===== src/rtl/wb_reg_master.sv =====
// wb_reg_master: valid/ready register command port to single Wishbone strobe transactions with timeout
//   clk, reset_n                          clock, async active-low reset
//   cmd_valid/cmd_ready/cmd_we/cmd_addr/cmd_wdata   command port
//   rsp_valid/rsp_ready/rsp_rdata/rsp_err           response port
//   stb_o/we_o/adr_wr_o/adr_rd_o/dat_o/dat_i/ack_i  split-address Wishbone initiator
module wb_reg_master #(
    parameter int DATA_WIDTH     = 8,
    parameter int TIMEOUT_CYCLES = 16
) (
    input  logic                  clk,
    input  logic                  reset_n,
    input  logic                  cmd_valid,
    output logic                  cmd_ready,
    input  logic                  cmd_we,
    input  logic [DATA_WIDTH-1:0] cmd_addr,
    input  logic [DATA_WIDTH-1:0] cmd_wdata,
    output logic                  rsp_valid,
    input  logic                  rsp_ready,
    output logic [DATA_WIDTH-1:0] rsp_rdata,
    output logic                  rsp_err,
    output logic                  stb_o,
    output logic                  we_o,
    output logic [DATA_WIDTH-1:0] adr_wr_o,
    output logic [DATA_WIDTH-1:0] adr_rd_o,
    output logic [DATA_WIDTH-1:0] dat_o,
    input  logic [DATA_WIDTH-1:0] dat_i,
    input  logic                  ack_i
);
    localparam logic [1:0] IDLE = 2'd0;
    localparam logic [1:0] BUS  = 2'd1;
    localparam logic [1:0] RESP = 2'd2;
    logic [1:0] state;
    logic [7:0] cnt;
    always_ff @(posedge clk or negedge reset_n) begin
        if (!reset_n) begin
            state     <= IDLE;
            cnt       <= '0;
            cmd_ready <= 1'b0;
            rsp_valid <= 1'b0;
            rsp_rdata <= '0;
            rsp_err   <= 1'b0;
            stb_o     <= 1'b0;
            we_o      <= 1'b0;
            adr_wr_o  <= '0;
            adr_rd_o  <= '0;
            dat_o     <= '0;
        end else begin
            case (state)
                IDLE: begin
                    if (cmd_valid && cmd_ready) begin
                        stb_o     <= 1'b1;
                        we_o      <= cmd_we;
                        adr_wr_o  <= cmd_addr;
                        adr_rd_o  <= cmd_addr;
                        dat_o     <= cmd_we ? cmd_wdata : '0;
                        cmd_ready <= 1'b0;
                        cnt       <= '0;
                        state     <= BUS;
                    end else begin
                        cmd_ready <= 1'b1;
                    end
                end
                BUS: begin
                    // ack is checked first so an ack on the final timeout cycle still counts as success
                    if (ack_i || cnt == 8'(TIMEOUT_CYCLES - 1)) begin
                        stb_o     <= 1'b0;
                        we_o      <= 1'b0;
                        rsp_rdata <= (ack_i && !we_o) ? dat_i : '0;
                        rsp_err   <= !ack_i;
                        rsp_valid <= 1'b1;
                        state     <= RESP;
                    end else begin
                        cnt <= cnt + 8'd1;
                    end
                end
                RESP: begin
                    if (rsp_ready) begin
                        rsp_valid <= 1'b0;
                        rsp_err   <= 1'b0;
                        cmd_ready <= 1'b1;
                        state     <= IDLE;
                    end
                end
                default: state <= IDLE;
            endcase
        end
    end
endmodule


===== config.mk =====
export PLATFORM = asap7
export DESIGN_NAME = wb_reg_master
export DESIGN_NICKNAME = d
export VERILOG_FILES = /design/src/rtl/wb_reg_master.sv
export SDC_FILE = /design/constraint.sdc
export NUM_CORES = 1
export LEC_CHECK = 0
export ABC_CLOCK_PERIOD_IN_PS = 683
export BUFFER_PORTS_ARGS = -buffer_cell BUFx2_ASAP7_75t_R
export CORE_MARGIN = 0.5
export CORE_UTILIZATION = 45
export CORNER = TC
export CTS_CLUSTER_SIZE = 20
export DETAILED_ROUTE_END_ITERATION = 10
export PLACE_DENSITY_LB_ADDON = 0.3
export SYNTH_ARGS = -nofsm -noshare
export SYNTH_HDL_FRONTEND = slang
export SYNTH_SLANG_ARGS = --single-unit

===== constraint.sdc =====
# times in ps, capacitances in fF
create_clock -name clk -period 683 [get_ports clk]
set_clock_uncertainty 10 [all_clocks]
set_input_delay 170.75 -clock clk [delete_from_list [all_inputs] [get_ports clk]]
set_output_delay 170.75 -clock clk [all_outputs]
set_load 1 [all_outputs]

==> Word-level counts from Yosys, hierarchy flattened <==
Index checks and enable logic that the tools add are counted.
{ "word_totals": {"ff_bits": 39, "latch_bits": 0, "ram_bits": 0, "romBits": 0, "inputBits": 30, "elab_cells": 56, "mem_count": 0} }
{ "classes": {"add_sub_neg": 1, "mul": 0, "div_mod_pow": 0, "n_lt_le_gt_ge": 0, "eq_ne": 7, "shift": 0, "n_mux": 22, "bitwise_logic": 0, "n_reduce_logical": 16} }
{ "ops": {"columns": ["cell", "n"], "rows": [
  ["$mux 8", 4],
  ["$pmux 8 s2", 1],
  ["$reduce_and 3->1", 4],
  ["$pmux 1 s2", 5],
  ["$add 8x1->8 const B", 1],
  ["$eq 8x4->1 const B", 1],
  ["$mux 1", 8],
  ["$ne 2x2->1 const B", 4],
  ["$mux 2", 3],
  ["$pmux 2 s3", 1],
  ["$reduce_and 2->1", 3],
  ["$reduce_bool 2->1", 3],
  ["$eq 2x1->1 const B", 1],
  ["$eq 2x2->1 const B", 1],
  ["$logic_and 1x1->1", 2],
  ["$logic_not 1->1", 2],
  ["$logic_not 2->1", 1],
  ["$logic_or 1x1->1", 1]
]} }

==> Longest topological paths before layout <==
Gate-level depths: netlist of run 1.
{ "depth": {"ltp_word": 4, "ltp_mapped": 6, "depth_no_buf": 4} }

==> Worst setup path before layout of run 1 <==
OpenSTA, ideal clock, no wires.
{ "synth_path": {"path_type": "in2reg", "startpoint": "input ack_i", "endpoint": "register cnt[7]", "setup_ps": 19.0, "t_arrival_ps": 298.3, "required_ps": 654.0, "slack_ps": 355.7, "path_stages": 5, "path_cell_list": "INVx1 > AND3x1 > BUFx2 > AND5x1 > AO211x2"} }
{ "synth_between": {"elab_chain_len": 3} }
{ "synth_lines": {"columns": ["element", "line", "text"], "rows": [
  ["start, declared", "27", "input logic ack_i"],
  ["$logic_or 1x1->1", "65", "if (ack_i || cnt == 8'(TIMEOUT_CYCLES - 1)) begin"],
  ["$ne 2x2->1 (no line)", null, null],
  ["$reduce_and 3->1 (no line)", null, null],
  ["end signal, assigned", "73", "cnt <= cnt + 8'd1;"],
  ["end, declared", "33", "logic [7:0] cnt;"]
]} }
No other way between the ends.
A chain may end at the register's enable or synchronous reset.

==> Worst setup path after layout of run 1 <==
{ "layout_path": {"startpoint": "register we_o", "endpoint": "output we_o"} }
{ "layout_rtl": {"columns": ["element", "line", "text"], "rows": [
  ["start, declared", "22", "output logic we_o,"],
  ["start signal, assigned", "52", "we_o <= cmd_we;"]
]} }
No word-level cell between the ends.

==> impl_metrics.env, run 1 <==
export IMPL_r2r_worst_path_cells=4
export IMPL_cts_hold_buf=0
export IMPL_power_frac_seq_pct=40.2
export IMPL_ys_seq_elements=39
export IMPL_wl_microns=516
export IMPL_layout_cells_non_filler=351
export IMPL_yosysMostFrequentCell="INVx1"
export IMPL_core_area_sq_um=61.3
export IMPL_startpoint_type="register"
export IMPL_worstPathMaxFanout=9
export IMPL_clk_latency_ps=54
export IMPL_grt_use_total_pct=8.58
export IMPL_path_cells="INVx1, BUFx2"
export IMPL_cellLeakagePower_nw=23.2
export IMPL_yosysSeqAreaShare_pct=53.0
export IMPL_synth_top_area_cell="DFFASRHQNx1"
export IMPL_cap_violations=0
export IMPL_sw_frac_of_total_pct=35.9
export IMPL_rsz0062_at_grt="no"
export IMPL_grt_max_degree=40
export IMPL_synth_area_leaders="DFFASRHQNx1 53%, AO21x1 8.8%, INVx1 6.7%"
export IMPL_max_freq_mhz=2700
export IMPL_syn_inst=200
export IMPL_cts_buffers=5
export IMPL_power_frac_clock_pct=14.2
export IMPL_viasPerCell=5.95
export IMPL_first_pass_iters=4
export IMPL_antenna_left=0
export IMPL_root_buffer="BUFx2"
export IMPL_die_width_microns=8.87
export IMPL_worst_ep_required_time_ps=502
export IMPL_setup_viol=0
export IMPL_hold_viol_final=0
export IMPL_dp_cells=343
export IMPL_critPathCaptureType="primary output"
export IMPL_fin_crit_sh_pct=54.2
export IMPL_wl_per_cell_microns=1.47
export IMPL_route_detailed_drc=0
export IMPL_clk_pin_slew_worst_paths_ps=37
export IMPL_synth_top_area_share_pct=53.0
export IMPL_total_power_mw=0.289
export IMPL_drive_above_1_share_pct=34.8
export IMPL_port_buffer_count=66
export IMPL_crit_arrival_ps=190
export IMPL_min_path_cells=1
export IMPL_syn_to_final_growth_pct=27.0
export IMPL_tns_ps=0
export IMPL_hpwl_microns=366
export IMPL_grt_pass1_vias=1958
export IMPL_cts_tree="built"
export IMPL_internal_power_mw=0.185
export IMPL_synth_common_cells="43 x INVx1, 39 x DFFASRHQNx1, 28 x AO21x1"
export IMPL_synth_flop_cell="DFFASRHQNx1"
export IMPL_grt_pass1_wl_microns=860
export IMPL_avgSynthCellArea_sq_um=0.139
export IMPL_grt_overflow=0
export IMPL_worst_pin_slew_ps=166
export IMPL_ir_drop_mv=1.94
export IMPL_path_class="register to primary output"
export IMPL_num_vias=2087
export IMPL_cts_setup_buffers=0
export IMPL_initial_core_util_pct=45.5
export IMPL_cts_sinks=39
export IMPL_yosysWarnings=1
export IMPL_relSlewSlack_pct=48.0
export IMPL_fillers=352
export IMPL_outcome="finished, final reports clean"
export IMPL_gp_congestion=0.525
export IMPL_io_pins=67
export IMPL_slew_violations=0
export IMPL_critPathMaxStageDelay_ps=91
export IMPL_cts_buffer_depth=2
export IMPL_die_area_sq_um=78.7
export IMPL_nets=322
export IMPL_cp_slowest_cell="DFFASRHQNx1"
export IMPL_rows=29
export IMPL_yosysUniqueCellTypes=31
export IMPL_syn_area_sq_um=27.9
export IMPL_switchingPower_mw=0.104
export IMPL_chipHeight_microns=8.87
export IMPL_synthArstFlopShare_pct=100
export IMPL_hold_class="register to register"
export IMPL_cts_resized=0
export IMPL_diodes=0
export IMPL_cts_htree_levels=2
export IMPL_drtIter0Drc=81
export IMPL_pwr_share_comb_pct=45.5
export IMPL_fin_crit_ps=370
export IMPL_power_density_mw_per_mm2=8160
## critical path: cells and delay by family, from the launching register on
family                 cells  cell delay, ps
flip-flops                 1              91
buffers and inverters      2              47
## layer usage
layer | track usage [%] | wire (microns) | vias to the layer above
M6 | 0 | 0 | 0
M7 | 0 | 0 | -
M3 | 17.2 | 242 | 141
M1 | - | - | 789
M5 | 3.15 | 27 | 0
M4 | 2.76 | 52 | 38
M2 | 19.0 | 193 | 1119
## final cells by class
cell class,count,area [sq um],area share [%]
clock buffers,7,0.744,2.10
inverters,43,1.88,5.31
tie cells,39,1.71,4.82
multi-input cells,98,9.71,27.4
flip-flops and latches,39,14.8,41.8
clock inverters,1,0.0729,0.206
well taps,58,1.69,4.78
repair buffers,66,4.81,13.6
## layout by cell type (no fill, tap or decap), types with 2 or more instances in the layout
cell type | synthesis | routed
AND5x1 | 2 | 2
OR3x1 | 4 | 4
AND4x1 | 9 | 9
NAND2x1 | 3 | 3
OA211x2 | 2 | 2
INVx1 | 43 | 43
TIEHIx1 | 1 | 39
AND3x1 | 15 | 15
OA21x2 | 3 | 3
AO21x1 | 28 | 28
BUFx2 | 18 | 71
AND2x2 | 13 | 13
AO32x1 | 2 | 2
DFFASRHQNx1 | 39 | 39
OR2x2 | 2 | 2
## power groups by stage
stage / registers [mW] / logic, mW / clock network, mW
2_1_floorplan: 0.114 / 0.101 / 0
3_3_place_gp: 0.118 / 0.131 / 0
3_5_place_dp: 0.118 / 0.131 / 0
4_1_cts: 0.116 / 0.132 / 0.0417
5_1_grt: 0.118 / 0.139 / 0.0438
6_report: 0.116 / 0.132 / 0.0411
## sequential cells by signal, summed over array words and instances (netlist names)
register and cells:
adr_rd_o 8, cmd_ready 1, cnt 8, dat_o 8, rsp_err 1, rsp_rdata 8
rsp_valid 1, state 2, stb_o 1, we_o 1
## path summary, 6_finish.rpt
path / slack, ps / end / start
min in group asynchronous: 133 / cmd_ready / reset_n
setup / recovery: 313 / we_o / we_o
max in group asynchronous: 493 / adr_rd_o[5] / reset_n
hold / removal: 46 / rsp_valid / rsp_valid
hold reg to reg: 46 / rsp_valid / rsp_valid
setup reg to reg: 369 / we_o / cnt[0]
## through the flow
step / utilization [%] / worst slack (ps) / hold slack, ps / area (sq um)
5_1_grt: 57.7 / 301 / 46.7 / 35.4
3_5_place_dp: 56.4 / 288 / 47.5 / 34.6
2_1_floorplan: - / 356 / 44.8 / 29.5
4_1_cts: 57.7 / 310 / 45.5 / 35.4
6_report: 57.7 / 313 / 45.5 / 35.4
3_3_place_gp: 56.4 / 286 / 46.8 / 34.6
## kinds of logic (layout without fill, tap and decap cells)
logic type,Yosys count,after routing,synth area share (%)
XOR/XNOR,1,1,0.575
buffers and inverters,62,117,12.0
AND/OR/NAND/NOR,54,54,18.3
AO/OA/AOI/OAI,43,43,16.0
flip-flops,39,39,53.0
other,1,39,0.157
Note: power is estimated with default switching activity, not from simulation.
==> run 2: changes to the inputs <==
ABC_CLOCK_PERIOD_IN_PS = 300   (was 683)
clock period = 300 ps   (was 683 ps; I/O delays follow)
==> impl_metrics.env, run 2 (synthesized netlist as in run 1, its figures left out) <==
export IMPL_grt_max_degree=40
export IMPL_antenna_left=0
export IMPL_worstPathMaxFanout=13
export IMPL_max_freq_mhz=3500
export IMPL_nets=332
export IMPL_chipHeight_microns=8.87
export IMPL_drtIter0Drc=67
export IMPL_port_buffer_count=66
export IMPL_cts_setup_buffers=0
export IMPL_grt_use_total_pct=8.45
export IMPL_layout_cells_non_filler=361
export IMPL_io_pins=67
export IMPL_cts_htree_levels=2
export IMPL_grt_pass1_vias=1980
export IMPL_hpwl_microns=392
export IMPL_fin_crit_ps=286
export IMPL_relSlewSlack_pct=46.9
export IMPL_total_power_mw=0.662
export IMPL_core_area_sq_um=61.3
export IMPL_die_width_microns=8.87
export IMPL_cp_slowest_cell="OR5x2"
export IMPL_cts_hold_buf=0
export IMPL_ir_drop_mv=3.48
export IMPL_die_area_sq_um=78.7
export IMPL_initial_core_util_pct=45.5
export IMPL_gp_congestion=0.523
export IMPL_num_vias=2091
export IMPL_clk_latency_ps=54
export IMPL_syn_to_final_growth_pct=29.8
export IMPL_hold_viol_final=0
export IMPL_cts_resized=0
export IMPL_cellLeakagePower_nw=24.5
export IMPL_worst_ep_required_time_ps=323
export IMPL_clk_pin_slew_worst_paths_ps=34
export IMPL_layout_common_cells="72 x BUFx2, 43 x INVx1, 39 x DFFASRHQNx1, 39 x TIEHIx1, 28 x AO21x1"
export IMPL_power_density_mw_per_mm2=18300
export IMPL_cap_violations=0
export IMPL_cp_top_family="simple AND/OR/NAND/NOR gates"
export IMPL_cts_buffers=5
export IMPL_slew_violations=0
export IMPL_grt_pass1_wl_microns=833
export IMPL_dp_cells=353
export IMPL_rows=29
export IMPL_critPathCaptureType="register"
export IMPL_cts_tree="built"
export IMPL_final_common_cell="BUFx2"
export IMPL_wl_microns=514
export IMPL_root_buffer="BUFx2"
export IMPL_path_cells="OR4x2, OR5x2, AO21x2, NAND2x1"
export IMPL_r2r_slack_ps=14
export IMPL_rsz0062_at_grt="no"
export IMPL_grt_overflow=0
export IMPL_startpoint_type="register"
export IMPL_viasPerCell=5.79
export IMPL_diodes=0
export IMPL_worst_pin_slew_ps=170
export IMPL_route_detailed_drc=0
export IMPL_path_buf_inv=0
export IMPL_outcome="finished, final reports clean"
export IMPL_path_class="register to register"
export IMPL_wl_per_cell_microns=1.42
export IMPL_crit_arrival_ps=309
export IMPL_cts_sinks=39
export IMPL_tns_ps=0
export IMPL_drive_above_1_share_pct=37.0
export IMPL_hold_class="input pin to register"
export IMPL_fin_crit_sh_pct=95.2
export IMPL_cts_buffer_depth=2
export IMPL_setup_viol=0
export IMPL_first_pass_iters=4
export IMPL_critPathMaxStageDelay_ps=67
## run 2: path summary, 6_finish.rpt
| kind | depth (start not counted) | end | start |
|---|---|---|---|
| hold reg to reg | 1 | rsp_valid | rsp_valid |
| min in group asynchronous | 1 | adr_rd_o[2] | reset_n |
| hold / removal | 3 | state[1] | rsp_ready |
| setup reg to reg | 4 | state[1] | cnt[3] |
| max in group asynchronous | 1 | state[1] | reset_n |
| setup / recovery | 4 | state[1] | cnt[3] |
## run 2: layout make-up
type	instances	area, sq um
clock buffers	7	0.642
clock inverters	1	0.0875
fillers	364	25.1
inverters	43	1.88
multi-input cells	98	9.71
flip-flops and latches	39	14.8
well taps	58	1.69
tie cells	39	1.71
repair buffers	76	5.69
## run 2: tightest hold or removal path: stages
cell	delay [ps]
BUFx2	17
OR3x1	16
NAND2x1	7
## run 2: stage by stage
step / utilization, % / setup WS (ps) / hold WS [ps] / area [sq um]
floorplan: - / 2.71 / 43.8 / 29.5
global placement: 57.8 / 20.3 / 47.7 / 35.5
detailed placement: 57.8 / 18.0 / 47.9 / 35.5
CTS: 59.0 / 16.4 / 31.9 / 36.2
global route: 59.0 / 7.69 / 31.9 / 36.2
finish: 59.0 / 14.4 / 32.8 / 36.2
## run 2: metal layers
layer / vias to the layer above / routed length (microns) / global-route usage [%]
M1: 809 / - / -
M2: 1109 / 187 / 18.9
M3: 133 / 247 / 17.0
M4: 40 / 55 / 2.12
M5: 0 / 24 / 3.37
M6: 0 / 0 / 0
M7: - / 0 / 0
## run 2: power breakdown
group	internal (mW)	leakage (nW)	total (mW)	switching, mW
registers	0.230	6.33	0.261	0.0312
logic	0.159	17.4	0.315	0.156
clock network	0.0357	0.819	0.0857	0.0500
==> run 3: changes to the inputs <==
PLACE_DENSITY = 0.8   (was not set)
PLACE_DENSITY_LB_ADDON = not set   (was 0.3)
==> impl_metrics.env, run 3 (synthesized netlist as in run 1, its figures left out) <==
export IMPL_seq_area_sq_um=14.8
export IMPL_hold_ws_ps=26.6
export IMPL_worst_pin_slew_ps=182
export IMPL_fillers=337
export IMPL_cts_tree="built"
export IMPL_first_pass_iters=4
export IMPL_gp_congestion=0.520
export IMPL_rows=29
export IMPL_fin_area_sq_um=36.0
export IMPL_outcome="finished, final reports clean"
export IMPL_diodes=0
export IMPL_viasPerCell=5.81
export IMPL_cts_sinks=39
export IMPL_final_common_cell="BUFx2"
export IMPL_max_freq_mhz=3490
export IMPL_drtIter0Drc=35
export IMPL_wl_microns=520
export IMPL_cts_hold_buf=0
export IMPL_cts_buffer_depth=2
export IMPL_rsz0062_at_grt="no"
export IMPL_crit_arrival_ps=310
export IMPL_cts_resized=0
export IMPL_chipHeight_microns=8.87
export IMPL_num_vias=2099
export IMPL_port_buffer_count=66
export IMPL_worst_ep_required_time_ps=324
export IMPL_io_pins=67
export IMPL_fin_crit_sh_pct=95.4
export IMPL_path_class="register to register"
export IMPL_cts_buffers=5
export IMPL_startpoint_type="register"
export IMPL_tns_ps=0
export IMPL_relSlewSlack_pct=43.2
export IMPL_worstPathMaxFanout=13
export IMPL_clk_latency_ps=54
export IMPL_hold_viol_final=0
export IMPL_multiInputGateArea_sq_um=9.71
export IMPL_grt_overflow=0
export IMPL_critPathCaptureType="register"
export IMPL_cts_setup_buffers=0
export IMPL_cts_htree_levels=2
export IMPL_initial_core_util_pct=45.5
export IMPL_setup_viol=0
export IMPL_drive_above_1_share_pct=37.0
export IMPL_wl_per_cell_microns=1.44
export IMPL_core_area_sq_um=61.3
export IMPL_hpwl_microns=393
export IMPL_clk_pin_slew_worst_paths_ps=39
export IMPL_placed_area_sq_um=35.5
export IMPL_fin_crit_ps=286
export IMPL_fin_util_pct=58.8
export IMPL_die_width_microns=8.87
export IMPL_grt_pass1_vias=2018
export IMPL_total_power_mw=0.650
export IMPL_layout_common_cells="72 x BUFx2, 43 x INVx1, 39 x DFFASRHQNx1, 39 x TIEHIx1, 28 x AO21x1"
export IMPL_root_buffer="BUFx2"
export IMPL_die_area_sq_um=78.7
export IMPL_cap_violations=0
export IMPL_nets=332
export IMPL_ir_drop_mv=3.89
export IMPL_cellLeakagePower_nw=24.3
export IMPL_hold_class="input pin to asynchronous set/reset pin"
export IMPL_power_density_mw_per_mm2=18000
export IMPL_antenna_left=0
export IMPL_route_detailed_drc=0
export IMPL_grt_pass1_wl_microns=868
export IMPL_grt_use_total_pct=8.75
export IMPL_slew_violations=0
export IMPL_grt_max_degree=40
export IMPL_syn_to_final_growth_pct=29.3
run 3: cell types whose count changed in the layout (fill, tap and decap cells not counted), sizes merged:
cell,delta
BUF,-1
INV,+1
run 3: metal layers:
metal / global-route usage [%] / routed length, microns / part of all wire, % / up-vias
M1: - / - / - / 809
M2: 19.2 / 191 / 37 / 1105
M3: 17.4 / 245 / 47 / 147
M4: 3.55 / 56 / 11 / 38
M5: 2.71 / 26 / 5.0 / 0
M6: 0 / 0 / 0 / 0
M7: 0 / 0 / 0 / -
run 3: layout make-up:
type / instances / area share [%]
multi-input combinational: 98 / 26.9
sequential: 39 / 41.0
tap: 58 / 4.69
tie: 39 / 4.73
clock inverter: 2 / 0.405
clock buffer: 6 / 1.21
inverter: 43 / 5.22
timing repair buffer: 76 / 15.8
run 3: final timing paths:
path / from / end / slack (ps) / cells after the start
setup / recovery: cnt[3] / state[1] / 14 / 4
hold / removal: reset_n / adr_rd_o[2] / 27 / 1
setup reg to reg: cnt[3] / state[1] / 14 / 4
hold reg to reg: rsp_valid / rsp_valid / 47 / 1
max in group asynchronous: reset_n / state[0] / 202 / 1
min in group clk: rsp_ready / state[1] / 31 / 3
run 3: through the flow:
step	setup WS, ps	std cells
after floorplan	2.71	238
after global placement	20.4	353
after detailed placement	17.7	353
after CTS	15.6	361
after global routing	9.88	361
final	13.8	361
run 3: critical path: stages, from the launching register on:
cell         delay (ps)
DFFASRHQNx1          68
OR4x2                49
OR5x2                67
AO21x2               48
NAND2x1              22
run 3: power by group:
group | internal (mW) | total (mW) | switching (mW)
clock | 0.0230 | 0.0740 | 0.0510
sequential | 0.230 | 0.261 | 0.0311
combinational | 0.159 | 0.316 | 0.156
